--- config.mk ---
export PLATFORM = ihp-sg13g2
export DESIGN_NAME = wide_add_sequencer
export DESIGN_NICKNAME = d
export VERILOG_FILES = /design/src/rtl/addseq_pkg.sv /design/src/rtl/full_adder_32_bits.sv /design/src/rtl/wide_add_sequencer.sv
export SDC_FILE = /design/constraint.sdc
export NUM_CORES = 1
export LEC_CHECK = 0
export BUFFER_PORTS_ARGS = -buffer_cell sg13g2_buf_2
export CAP_MARGIN = 10
export CORE_MARGIN = 24
export CORE_UTILIZATION = 60
export DETAILED_ROUTE_END_ITERATION = 10
export HOLD_SLACK_MARGIN = 0.03
export PLACE_DENSITY = 0.88
export SETUP_SLACK_MARGIN = 0.3
export SYNTH_ARGS = -nofsm -noshare
export SYNTH_HDL_FRONTEND = slang
export SYNTH_HIERARCHICAL = 1
export SYNTH_SLANG_ARGS = --single-unit
--- constraint.sdc ---
create_clock -name clk -period 5.2 [get_ports clk]
set_clock_uncertainty 0.2 [all_clocks]
set_input_delay 0.52 -clock clk [delete_from_list [all_inputs] [get_ports clk]]
set_output_delay 0.52 -clock clk [all_outputs]
set_load 0.05 [all_outputs]
--- src/rtl/addseq_pkg.sv ---
// Shared types and constants for the wide add/subtract sequencer.
// Holds the FSM state enum, default sizes and the word-index width helper.
package addseq_pkg;

    typedef enum logic [1:0] {
        IDLE,
        RUN,
        DONE
    } state_t;

    localparam int DEF_WIDTH = 32;
    localparam int DEF_WORDS = 4;

    function automatic int idx_w(input int words);
        return (words > 1) ? $clog2(words) : 1;
    endfunction

endpackage

--- src/rtl/full_adder_32_bits.sv ---
// Word-wide ripple adder used as the shared datapath.
// Ports: a, b (operands), cin (carry in), sum (result), cout (carry out).
module full_adder_32_bits #(
    parameter int WIDTH = 32
) (
    input  logic [WIDTH-1:0] a,
    input  logic [WIDTH-1:0] b,
    input  logic             cin,
    output logic [WIDTH-1:0] sum,
    output logic             cout
);

    assign {cout, sum} = {1'b0, a} + {1'b0, b} + {{WIDTH{1'b0}}, cin};

endmodule

--- src/rtl/wide_add_sequencer.sv ---
// Multi-cycle WIDTH*WORDS add/subtract over one shared WIDTH-bit adder,
// one word per cycle LSW first, carry chained through a register.
// Ports: clk, rst_n (async, active-low), start/a_in/b_in/cin/sub (command),
// busy/done/result/cout/overflow (registered status and result).
// Macro ADDSEQ_SUB_EN: when defined, sub selects A-B-cin; otherwise add-only.
module wide_add_sequencer
    import addseq_pkg::*;
#(
    parameter int WIDTH = DEF_WIDTH,
    parameter int WORDS = DEF_WORDS
) (
    input  logic                   clk,
    input  logic                   rst_n,
    input  logic                   start,
    input  logic [WIDTH*WORDS-1:0] a_in,
    input  logic [WIDTH*WORDS-1:0] b_in,
    input  logic                   cin,
    input  logic                   sub,
    output logic                   busy,
    output logic                   done,
    output logic [WIDTH*WORDS-1:0] result,
    output logic                   cout,
    output logic                   overflow
);

    localparam int IW = idx_w(WORDS);
    typedef logic [IW-1:0] idx_t;
    localparam idx_t LAST = idx_t'(WORDS - 1);

    state_t                       state_q;
    idx_t                         idx_q;
    logic [WORDS-1:0][WIDTH-1:0]  a_q;
    logic [WORDS-1:0][WIDTH-1:0]  b_q;
    logic [WORDS-1:0][WIDTH-1:0]  res_q;
    logic                         cin_q;
    logic                         carry_q;
    logic                         busy_q;
    logic                         done_q;
    logic                         cout_q;
    logic                         ovf_q;

    logic [WIDTH-1:0] a_w;
    logic [WIDTH-1:0] b_w;
    logic [WIDTH-1:0] sum_w;
    logic             ci_w;
    logic             co_w;

    assign a_w = a_q[idx_q];

`ifdef ADDSEQ_SUB_EN
    logic sub_q;
    // Subtract is A + ~B + 1, with the borrow-in folded into the first carry.
    assign b_w  = b_q[idx_q] ^ {WIDTH{sub_q}};
    assign ci_w = (idx_q == '0) ? (cin_q ^ sub_q) : carry_q;
`else
    logic unused_sub;
    assign unused_sub = sub;
    assign b_w  = b_q[idx_q];
    assign ci_w = (idx_q == '0) ? cin_q : carry_q;
`endif

    full_adder_32_bits #(
        .WIDTH(WIDTH)
    ) u_add (
        .a   (a_w),
        .b   (b_w),
        .cin (ci_w),
        .sum (sum_w),
        .cout(co_w)
    );

    always_ff @(posedge clk or negedge rst_n) begin
        if (!rst_n) begin
            state_q <= IDLE;
            idx_q   <= '0;
            a_q     <= '0;
            b_q     <= '0;
            res_q   <= '0;
            cin_q   <= 1'b0;
            carry_q <= 1'b0;
            busy_q  <= 1'b0;
            done_q  <= 1'b0;
            cout_q  <= 1'b0;
            ovf_q   <= 1'b0;
`ifdef ADDSEQ_SUB_EN
            sub_q   <= 1'b0;
`endif
        end else begin
            done_q <= 1'b0;
            unique case (state_q)
                IDLE: begin
                    if (start) begin
                        a_q     <= a_in;
                        b_q     <= b_in;
                        cin_q   <= cin;
`ifdef ADDSEQ_SUB_EN
                        sub_q   <= sub;
`endif
                        idx_q   <= '0;
                        busy_q  <= 1'b1;
                        state_q <= RUN;
                    end
                end
                RUN: begin
                    res_q[idx_q] <= sum_w;
                    carry_q      <= co_w;
                    if (idx_q == LAST) begin
                        cout_q  <= co_w;
                        // Signed overflow: same-sign operands, sign flips.
                        ovf_q   <= (a_w[WIDTH-1] == b_w[WIDTH-1]) &&
                                   (sum_w[WIDTH-1] != a_w[WIDTH-1]);
                        busy_q  <= 1'b0;
                        done_q  <= 1'b1;
                        state_q <= DONE;
                    end else begin
                        idx_q <= idx_q + 1'b1;
                    end
                end
                DONE: begin
                    state_q <= IDLE;
                end
                default: begin
                    state_q <= IDLE;
                end
            endcase
        end
    end

    assign busy     = busy_q;
    assign done     = done_q;
    assign result   = res_q;
    assign cout     = cout_q;
    assign overflow = ovf_q;

endmodule

# Word-level counts from Yosys, hierarchy flattened
# Index checks and enable logic that the tools add are counted.
[op_classes]
add_sub_neg = 3
n_mul = 0
div_mod_pow = 0
n_lt_le_gt_ge = 2
eq_ne = 7
n_shift = 0
n_mux = 19
bitwise_logic = 0
n_reduce_logical = 10
[op_table]
columns = ["cell", "n"]
rows = [
  ["32-bit binary-select mux with 2-bit select", 2],
  ["128-bit bitwise mux", 1],
  ["32-bit 2-to-1 mux", 3],
  ["32-bit demux with 2-bit select", 1],
  ["32-bit by 32-bit adder with 33-bit output", 1],
  ["33-bit by 1-bit adder with 33-bit output", 1],
  ["2-bit 2-to-1 mux", 4],
  ["2-bit case mux with 2 select lines", 2],
  ["2-bit != test, second input constant", 3],
  ["2-bit AND reduction", 3],
  ["3-bit AND reduction", 2],
  ["1-bit 2-to-1 mux", 5],
  ["2-bit zero test", 2],
  ["2-bit by 3-bit less-than comparator with 1-bit output, second input constant", 1],
  ["2-bit by 1-bit adder with 2-bit output, second input constant", 1],
  ["2-bit by 1-bit equality test with 1-bit output, second input constant", 1],
  ["2-bit equality test, second input constant", 1],
  ["2-bit by 1-bit >= comparator with 1-bit output, second input constant", 1],
  ["1-bit logical AND", 2],
  ["1-bit case mux with 2 select lines", 1],
  ["2-bit nonzero test", 1],
  ["1-bit equality test", 1],
  ["1-bit != test", 1],
]
[totals]
regBits = 394
latchBits = 0
ram_bits = 0
romBits = 0
input_bits = 261
wordCells = 61
mem_count = 0

# Longest topological paths before layout
# Gate-level depths: netlist of the first run.
[logic_depth]
depth_word = 6
mapped_depth = 20
depth_no_buf = 17

# Hierarchy
# The synthesis of the first run kept the hierarchy.
[modules_own_cells]
columns = ["module", "instances", "cells_each", "area_each_um2", "seq_area_each_um2"]
rows = [
  ["wide_add_sequencer", 1, 935, 30215.2, 19301.6],
  ["full_adder_32_bits", 1, 281, 2950.0, 0.0],
]

# Worst setup path before layout of the first run
# No wires, ideal clock.
[synth_path]
path_type = "register to register"
startpoint = "reg idx_q[1]"
endpoint = "reg ovf_q (netlist: overflow)"
t_arrival_ps = 2778
required_time_ps = 4873
path_slack_ps = 2095
stages_incl_launch_ff = 20
n_path_buf = 3
period_less_slack_ps = 3105
cell_sequence = "dfrbpq_1 buf_16 buf_4 buf_4 mux4_1 o21ai_1 and2_1 o21ai_1 a221oi_1 nor2_1 a221oi_1 a21oi_1 a21oi_1 nor3_1 a21oi_1 xnor2_1 inv_1 nor3_1 o21ai_1 o21ai_1"
[synth_via]
elab_chain_cells = 6
elab_cells_between_ends = 13
cone_classes = "2 x add/sub; 3 x eq/ne; 5 x mux; 3 x reduce/logical"
[synth_rtl]
columns = ["item", "line_no", "source"]
rows = [
  ["start, declared", "wide_add_sequencer.sv:31", "idx_t idx_q;"],
  ["start signal, assigned", "wide_add_sequencer.sv:116", "idx_q <= idx_q + 1'b1;"],
  ["32-bit binary-select mux with 2-bit select", "wide_add_sequencer.sv:58", "assign b_w = b_q[idx_q];"],
  ["32-bit 2-to-1 mux (implied by the code)", "wide_add_sequencer.sv:58", ""],
  ["net b_w[0]", "wide_add_sequencer.sv:43", "logic [WIDTH-1:0] b_w;"],
  ["32-bit by 32-bit adder with 33-bit output", "full_adder_32_bits.sv:13", "assign {cout, sum} = {1'b0, a} + {1'b0, b} + {{WIDTH{1'b0}}, cin};"],
  ["33-bit by 1-bit adder with 33-bit output", "full_adder_32_bits.sv:13", ""],
  ["net sum_w[31]", "wide_add_sequencer.sv:44", "logic [WIDTH-1:0] sum_w;"],
  ["1-bit != test", "wide_add_sequencer.sv:111", "(sum_w[WIDTH-1] != a_w[WIDTH-1]);"],
  ["1-bit logical AND", "wide_add_sequencer.sv:110", "ovf_q <= (a_w[WIDTH-1] == b_w[WIDTH-1]) &&"],
  ["end signal, assigned", "wide_add_sequencer.sv:110", ""],
  ["end, declared", "wide_add_sequencer.sv:40", "logic ovf_q;"],
]
# The timed path passes the listed nets, and every way through them passes these cells. The select of a mux whose other input is x is not followed.
# A chain may end at the register's enable or synchronous reset.

# Worst setup path in the final report of the first run
# Ends and elaborated chain as after synthesis.

==> metrics.cfg, run 1 <==
[timing]
drv_fanout = 0
setup_viol = 0
slew_headroom_pct = 80.8
period_needed_ns = 4.21
rsz0062_at_grt = false
maxClockFrequency_ghz = 0.238
period_share_pct = 80.9
drv_slew = 0
tightest_slew_ns = 0.481
setup_tns_ns = 0
hold_viol_final = 0

[run]
max_cap_viol_count = 0

[die]
io_pins = 393
row_count = 61
start_util_pct = 61.3
die_h_um = 283
die_area_um2 = 80100
coreArea_um2 = 54100
die_w_um = 283
n_tap_cell = 0

[clock_tree]
clock_sinks = 394
numCtsBuffers = 59
cts_buffer_depth = 3
postCtsHoldBufs = 0
root_buffer = buf_8
cts_tree = done
clk_latency_ns = 0.33
cts-resized-gates = 0
cts_setup_buffers = 0
htreeDepth = 3
path_clk_slew_ns = 0.03

[placed_design]
routabilityCongestion = 0.585
io_buffers = 391
hpwl_um = 57400

[global_routing]
grt_start_max_net_pins = 9
first_global_vias = 12459
antenna_found_initial = 0
overflow = 0
grt_pass1_wl_um = 103000
grtUsageTotal_pct = 11.3

[drt]
drt-pass1-iter-count = 4
wl_metal3_um = 31900
wl_per_cell_um = 40.6
routed_via_density = 6.66
drc = 0
drtAntennaViolNets = 0
wl_um = 71300
top_layer_used = Metal5
routedLengthmetal2_um = 38100
vias = 11695
dr_wl_metal4_um = 1230
first_iter_violations = 705

[cells_and_area]
diodes = 0
nets = 2013
final.fill_count = 2026
area_growth_pct = 18.7
post_route_cells_drive_above_1_share_pct = 26.6

[yosys]
syn_nets = 1477
yosysWarnings = 4
ys_types = 36
synth-seq-cells = 394
synth_cells = 1216
avgSynthCellArea_um2 = 27.3
ys_seq_area_share_pct = 58.2
syn-cell-area_um2 = 33200

[worst_setup_path]
start_kind = register
worstPathRequired_ns = 5.20
worstPathArrival_ns = 4.21
end_kind = register
crit_fanout = 8
path_class = reg -> reg

[outcome]
status = completed

[worst_hold_path]
hold_class = reg -> reg

-- cell usage in the layout, fill, tap and decap left out, types with 15 or more instances in the layout --
cell,count
dfrbpq_1,394
buf_2,392
mux2_1,388
buf_1,146
mux4_1,64
buf_16,57
xnor2_1,41
o21ai_1,37
nor2_1,34
nand2_1,27
xor2_1,23
a21oi_1,22
nand3_1,15
inv_1,15
a21o_1,15
-- worst paths after layout --
check | end | cells past startpoint | slack [ns] | start
worst max-delay path | overflow | 17 | 0.99 | idx_q[1]
worst min-delay path | result[31] | 2 | 0.09 | result[31]
worst max register to register | overflow | 17 | 0.99 | idx_q[1]
worst min register to register | result[31] | 2 | 0.09 | result[31]
max in group asynchronous | a_q[74] | 7 | 3.12 | rst_n
min in group asynchronous | b_q[119] | 2 | 0.42 | rst_n
-- stage by stage --
stage / setup slack (ns) / hold WS [ns] / instances / util [%] / instance area [um^2]
finish: 0.992 / 0.0853 / 1757 / 72.7 / 39400
global route: 0.498 / 0.104 / 1757 / 72.7 / 39400
CTS: 0.873 / 0.0864 / 1757 / 72.7 / 39400
detailed placement: 0.908 / 0.0789 / 1691 / 67.6 / 36600
global placement: 0.979 / 0.0758 / 1691 / 67.6 / 36600
floorplan: 2.10 / 0.0764 / 1216 / - / 33200
-- sequential cells by signal, indices dropped and copies added, names as in the netlist --
signal and count:
a_q 128, b_q 128, busy 1, carry_q 1, cin_q 1, cout 1
done 1, idx_q 2, overflow 1, result 128, state_q 2
-- logic make-up (layout without fill, tap and decap cells) --
family	count (synthesis)	after routing	share of synthesized area (%)
xor+xnor	64	64	2.80
flops	394	394	58.2
simple gates	142	142	3.87
mux	452	452	28.6
compound gates	86	86	2.66
buf+inv	78	619	3.89
-- layout make-up --
cell class	instances	area [um^2]	area share [%]
sequential	394	19300	49.0
multi-input combinational	744	12600	31.9
timing repair buffer	538	4620	11.7
clock buffer	66	2800	7.11
inverter	15	81.6	0.207
-- per-layer routing --
| metal | vias to the layer above | global-route usage (%) |
|---|---|---|
| Metal3 | 221 | 18.0 |
| Metal5 | - | 0 |
| Metal2 | 5558 | 28.0 |
| Metal4 | 2 | 0.0691 |
| Metal1 | 5914 | - |
-- synth_stat cells (all sizes together) --
cell	number	area [um^2]
and4	3	45.4
nor2	37	279
buf	63	1210
a22oi	5	54.2
mux4	64	2440
and3	6	76.2
nand2b	11	99.8
xnor2	41	595
or3	2	27.2
a21o	15	191
nand3	15	136
or2	7	63.5
nand2	29	218
inv	15	81.6
nor2b	2	21.8
nor3	10	90.7
mux2	388	7040
nor4	6	87.1
a221oi	7	102
o21ai	37	336
dfrbpq	394	19300
xor2	23	334
and2	9	81.6
nand4	3	32.7
a21oi	22	200
nand3b	2	25.4
-- critical path, stage by stage (launching register included) --
cell	delay (ns)
dfrbpq_1	0.37
buf_1	0.38
mux4_1	0.37
o21ai_1	0.15
and2_1	0.14
o21ai_1	0.19
a221oi_1	0.45
nor2_1	0.25
a221oi_1	0.45
a21oi_1	0.21
a21oi_1	0.11
nor3_1	0.09
a21oi_1	0.17
xnor2_1	0.19
inv_1	0.09
nor3_1	0.12
o21ai_1	0.09
o21ai_1	0.04
Power of run 1 is not shown: default switching activity piles up to over one toggle a cycle in this logic, so the estimate is an artifact.
==> run 2: changes to the inputs <==
- CORE_UTILIZATION: 60 -> 50
- PLACE_DENSITY: 0.88 -> 0.78
- clock period: 5.2 -> 3.4 ns (I/O delays scaled with it)
==> run 2 against run 1 <==
  * Critical path depth grew 2
  * Utilization shrank 4.5 points
  * Via count grew 14%
  * Cell area grew 13%
==> metrics.cfg, run 2 (synthesis gave the netlist of run 1 again) <==
[timing]
hold_viol_final = 0  ; unchanged
tightest_slew_ns = 0.423  ; was 0.481 ns
setup_viol = 0  ; unchanged
slew_headroom_pct = 83.1  ; was 80.8%
period_share_pct = 89.8  ; was 80.9%
drv_slew = 0  ; unchanged
rsz0062_at_grt = true  ; was false
period_needed_ns = 3.05  ; was 4.21 ns
drv_fanout = 0  ; unchanged
fin_ws_ns = 0.348  ; was 0.992 ns
maxClockFrequency_ghz = 0.328  ; was 0.238 GHz

[drt]
drc = 0  ; unchanged
routed_via_density = 6.43  ; was 6.66
wl_metal3_um = 35900  ; was 31,900 um
vias = 13383  ; was 11,695
drtAntennaViolNets = 0  ; unchanged
wl_per_cell_um = 40.4  ; was 40.6 um
routedLengthmetal2_um = 44700  ; was 38,100 um
drt-pass1-iter-count = 5  ; was 4
top_layer_used = Metal5  ; unchanged
dr_wl_metal4_um = 3390  ; was 1230 um
first_iter_violations = 815  ; was 705
wl_um = 84100  ; was 71,300 um

[clock_tree]
cts_buffer_depth = 3  ; unchanged
root_buffer = buf_8  ; unchanged
clk_latency_ns = 0.34  ; was 0.33 ns
clock_sinks = 394  ; unchanged
path_clk_slew_ns = 0.03  ; about the same
cts_tree = done  ; unchanged
numCtsBuffers = 59  ; unchanged
htreeDepth = 3  ; unchanged

[worst_setup_path]
worstPathArrival_ns = 3.07  ; was 4.21 ns
worstPathRequired_ns = 3.41  ; was 5.20 ns
cp_num_buf_inv = 6  ; was 2
crit_path_top_delay_cell = dfrbpq_2  ; was a221oi_1
crit_fanout = 7  ; was 8
start_kind = register  ; unchanged
critPathTopFamily = simple AND/OR/NAND/NOR gates  ; was compound AO/OA/AOI/OAI gates
end_kind = register  ; unchanged
path_class = reg -> reg  ; unchanged
cpPeakStageDelay_ns = 0.26  ; was 0.45 ns
critical_path.cell_chain = buf_16, mux4_1, and2_1, nor3_2, a221oi_1, a221oi_1, buf_2, buf_8, buf_8, o21ai_1, nand4_1, o21ai_1, buf_2, a221oi_1, nor2_2, and4_2, nor4_2, buf_2, mux2_1  ; was buf_1, mux4_1, o21ai_1, and2_1, o21ai_1, a221oi_1, nor2_1, a221oi_1, a21oi_1, a21oi_1, nor3_1, a21oi_1, xnor2_1, inv_1, nor3_1, o21ai_1, o21ai_1

[cells_and_area]
final_common_cell = buf_2  ; was dfrbpq_1
nets = 2336  ; was 2,013
area_growth_pct = 34.0  ; was 18.7%
post_route_cells_drive_above_1_share_pct = 25.0  ; was 26.6%
utilization_pct = 68.2  ; was 72.7%
diodes = 0  ; unchanged
layout_common_cells = 412 x buf_2, 392 x dfrbpq_1, 387 x mux2_1, 258 x dlygate4sd3_1, 175 x buf_1  ; was 394 x dfrbpq_1, 392 x buf_2, 388 x mux2_1, 146 x buf_1, 64 x mux4_1

[global_routing]
antenna_found_initial = 0  ; unchanged
overflow = 0  ; unchanged
grt_start_max_net_pins = 9  ; unchanged
grtUsageTotal_pct = 11.3  ; about the same
first_global_vias = 14090  ; was 12,459
grt_pass1_wl_um = 119000  ; was 103,000 um

[outcome]
status = completed  ; unchanged

[die]
die_area_um2 = 93400  ; was 80,100 um^2
die_w_um = 306  ; was 283 um
n_tap_cell = 0  ; unchanged
io_pins = 393  ; unchanged
start_util_pct = 50.9  ; was 61.3%
row_count = 67  ; was 61
coreArea_um2 = 65200  ; was 54,100 um^2
die_h_um = 306  ; was 283 um

[placed_design]
io_buffers = 391  ; unchanged
hpwl_um = 57700  ; was 57,400 um
dp_worst_setup_slack_ns = -0.141  ; was 0.908 ns
routabilityCongestion = 0.588  ; was 0.585

[run]
max_cap_viol_count = 0  ; unchanged

[worst_hold_path]
hold_class = reg -> reg  ; unchanged

run 2: changes by cell type in the layout (fill, tap and decap cells not counted), sizes merged:
cell / previous run / this run
buf: 604 / 669
dlygate4sd3: 0 / 258
run 2: repair_timing:
item / CTS / global route
resized for setup: 16 / 25
hold endpoints to repair: 258 / 0
hold buffers: 258 / 0
pin swaps: 4 / 25
endpoints found under the setup margin: 47 / 43
setup buffers: 8 / 40
gates cloned: 0 / 0
run 2: metrics by stage:
stage / hold WS [ns] / setup TNS (ns) / std cells / cell area [um^2]
floorplan: 0.0764 / 0 / 1216 / 33200
global placement: 0.0776 / -0.0963 / 1708 / 36800
detailed placement: 0.0851 / -0.164 / 1708 / 36800
CTS: 0.0919 / 0 / 2040 / 43900
global route: 0.116 / 0 / 2080 / 44400
finish: 0.0995 / 0 / 2080 / 44400
run 2: final timing paths:
kind	startpoint	end	slack, ns	depth (start not counted)
worst max-delay path	idx_q[1]	result[89]	0.35	19
worst min-delay path	busy	busy	0.1	2
worst max register to register	idx_q[1]	result[89]	0.35	19
worst min register to register	busy	busy	0.1	2
max in group asynchronous	rst_n	a_q[102]	1.93	5
min in group asynchronous	rst_n	result[26]	0.17	2
run 2: metal layers:
metal	vias to the layer above	track usage (%)
Metal1	6563	-
Metal2	6456	28.2
Metal5	-	0
Metal3	361	17.3
Metal4	3	1.03
run 2: layout make-up:
class / count / area (um^2)
fillers: 2545 / 20700
multi-input cells: 744 / 12600
clock buffers: 66 / 2800
inverters: 15 / 83.5
repair buffers: 861 / 9610
flip-flops and latches: 394 / 19300
run 2: worst reg2reg max path, delay by kind of cell, from the launching register on:
kind,cells,stage delay [ns]
AO/OA/AOI/OAI,5,0.70
buffers and inverters,6,0.63
flip-flops,1,0.26
AND/OR/NAND/NOR,6,0.76
multiplexers,2,0.37
Power of run 2 is left out for the same reason.
==> run 3: changes to the inputs <==
- CORE_UTILIZATION: 50 -> 55
- PLACE_DENSITY: 0.78 -> 0.82
- clock period: 3.4 -> 3 ns (I/O delays scaled with it)
==> run 3 against run 2 <==
  * The run now ends with negative setup slack unresolved
  * Cell area increased by 2.3%
  * Register-to-register slack got worse by 0.38 ns
  * Die area fell by 7.7%
  * Setup slack worse by 0.38 ns
  * Largest cell class unchanged
  * Clock-buffer cell count did not move
==> metrics.cfg, run 3 (synthesis gave the netlist of run 1 again) <==
[outcome]
status = finished with violations  ; was completed
violations = negative setup slack

[timing]
holdWs_ns = 0.0987  ; was 0.0995 ns
slew_headroom_pct = 83.1  ; about the same
period_share_pct = 101  ; was 89.8%
maxClockFrequency_ghz = 0.330  ; was 0.328 GHz
rsz0062_at_grt = true  ; unchanged
tightest_slew_ns = 0.423  ; about the same
drv_fanout = 0  ; unchanged
setup_viol = 15  ; was 0
hold_viol_final = 0  ; unchanged
period_needed_ns = 3.03  ; was 3.05 ns
drv_slew = 0  ; unchanged
fin_ws_ns = -0.0291  ; was 0.348 ns

[clock_tree]
clk_latency_ns = 0.35  ; was 0.34 ns
clock_sinks = 394  ; unchanged
path_clk_slew_ns = 0.03  ; about the same
cts_buffer_depth = 3  ; unchanged
numCtsBuffers = 59  ; unchanged
htreeDepth = 3  ; unchanged
root_buffer = buf_8  ; unchanged
cts_tree = done  ; unchanged

[placed_design]
hpwl_um = 57600  ; was 57,700 um
io_buffers = 391  ; unchanged
routabilityCongestion = 0.567  ; was 0.588
dp_worst_setup_slack_ns = -0.0328  ; was -0.141 ns

[drt]
drt-pass1-iter-count = 4  ; was 5
drtAntennaViolNets = 0  ; unchanged
wl_per_cell_um = 41.2  ; was 40.4 um
vias = 14545  ; was 13,383
drc = 0  ; unchanged
first_iter_violations = 1168  ; was 815
routed_via_density = 6.66  ; was 6.43
wl_um = 90000  ; was 84,100 um

[cells_and_area]
post_route_cells_drive_above_1_share_pct = 25.5  ; was 25.0%
area_growth_pct = 37.1  ; was 34.0%
nets = 2441  ; was 2,336
final_common_cell = buf_2  ; unchanged
diodes = 0  ; unchanged
layout_common_cells = 430 x buf_2, 393 x dfrbpq_1, 387 x mux2_1, 258 x dlygate4sd3_1, 252 x buf_1  ; was 412 x buf_2, 392 x dfrbpq_1, 387 x mux2_1, 258 x dlygate4sd3_1, 175 x buf_1

[die]
start_util_pct = 55.9  ; was 50.9%
row_count = 64  ; was 67
n_tap_cell = 0  ; unchanged
coreArea_um2 = 59300  ; was 65,200 um^2
die_w_um = 294  ; was 306 um
die_area_um2 = 86200  ; was 93,400 um^2
io_pins = 393  ; unchanged
die_h_um = 294  ; was 306 um

[worst_setup_path]
end_kind = register  ; unchanged
path_class = reg -> reg  ; unchanged
start_kind = register  ; unchanged
worstPathArrival_ns = 3.04  ; was 3.07 ns
worstPathRequired_ns = 3.02  ; was 3.41 ns
crit_fanout = 7  ; unchanged

[global_routing]
grt_start_max_net_pins = 9  ; unchanged
overflow = 0  ; unchanged
busiest_layer = Metal2  ; unchanged
metal2_usage_pct = 34.3  ; was 28.2%
first_global_vias = 14723  ; was 14,090
grt_util_metal4_pct = 1.09  ; was 1.03%
antenna_found_initial = 0  ; unchanged
grt_util_metal3_pct = 18.9  ; was 17.3%
grtUsageTotal_pct = 13.1  ; was 11.3%
grt_pass1_wl_um = 126000  ; was 119,000 um

[worst_hold_path]
hold_class = reg -> reg  ; unchanged

[run]
max_cap_viol_count = 0  ; unchanged

-- run 3: changes by cell type in the layout (fill, tap and decap cells not counted), moves of 4 or more --
cell     previous run  this run
buf_2             412       430
buf_8              19        28
buf_1             175       252
a21oi_2             5         9
a21oi_1            17        13
-- run 3: worst paths after layout --
check | to | cells past startpoint | from | slack (ns)
max in group asynchronous | result[105] | 5 | rst_n | 1.62
worst min register to register | result[31] | 2 | result[31] | 0.1
worst max-delay path | result[3] | 26 | idx_q[1] | -0.03
min in group asynchronous | b_q[25] | 2 | rst_n | 0.25
worst min-delay path | result[31] | 2 | result[31] | 0.1
worst max register to register | result[3] | 26 | idx_q[1] | -0.03
-- run 3: cell type report --
class	count	area [um^2]
multi-input combinational	744	12700
fill	1992	13900
timing repair buffer	966	10600
sequential	394	19300
inverter	15	83.5
clock buffer	66	2800
-- run 3: layer usage --
layer   part of all wire, %  wire length, um  vias to the layer above
Metal5                0.029               26                        -
Metal2                   53            47800                     7073
Metal3                   40            36200                      693
Metal1                    -                -                     6775
Metal4                  6.6             5980                        4
-- run 3: worst max-delay path, cell delays in order, from the launching register on --
cell,delay [ns]
dfrbpq_2,0.28
buf_2,0.15
mux4_1,0.28
a22oi_1,0.13
and2_1,0.14
buf_1,0.08
buf_1,0.07
buf_1,0.07
buf_1,0.07
buf_1,0.07
buf_1,0.07
buf_1,0.07
buf_1,0.06
buf_1,0.07
buf_1,0.07
buf_1,0.07
buf_1,0.08
buf_1,0.07
buf_1,0.08
buf_1,0.08
buf_1,0.08
nor2_2,0.05
a21o_1,0.13
o21ai_1,0.06
xnor2_1,0.14
buf_8,0.11
mux2_1,0.09
-- run 3: repair_timing --
| item | in CTS | in global routing |
|---|---|---|
| setup buffers | 42 | 46 |
| hold buffers | 258 | 0 |
| cloned | 0 | 0 |
| setup endpoints to repair | 55 | 99 |
| gates resized for setup | 16 | 24 |
| pin swaps | 24 | 31 |
| endpoints found under the hold margin | 258 | 0 |
-- run 3: stage by stage --
step	utilization [%]	cell area, um^2	instances	setup TNS, ns
floorplan	-	33300	1216	0
global placement	63.1	37400	1773	-0.0131
detailed placement	63.1	37400	1773	-0.224
CTS	75.6	44900	2139	0
global route	76.6	45500	2185	-5.60
finish	76.6	45500	2185	-0.204
Power of run 3 is left out for the same reason.
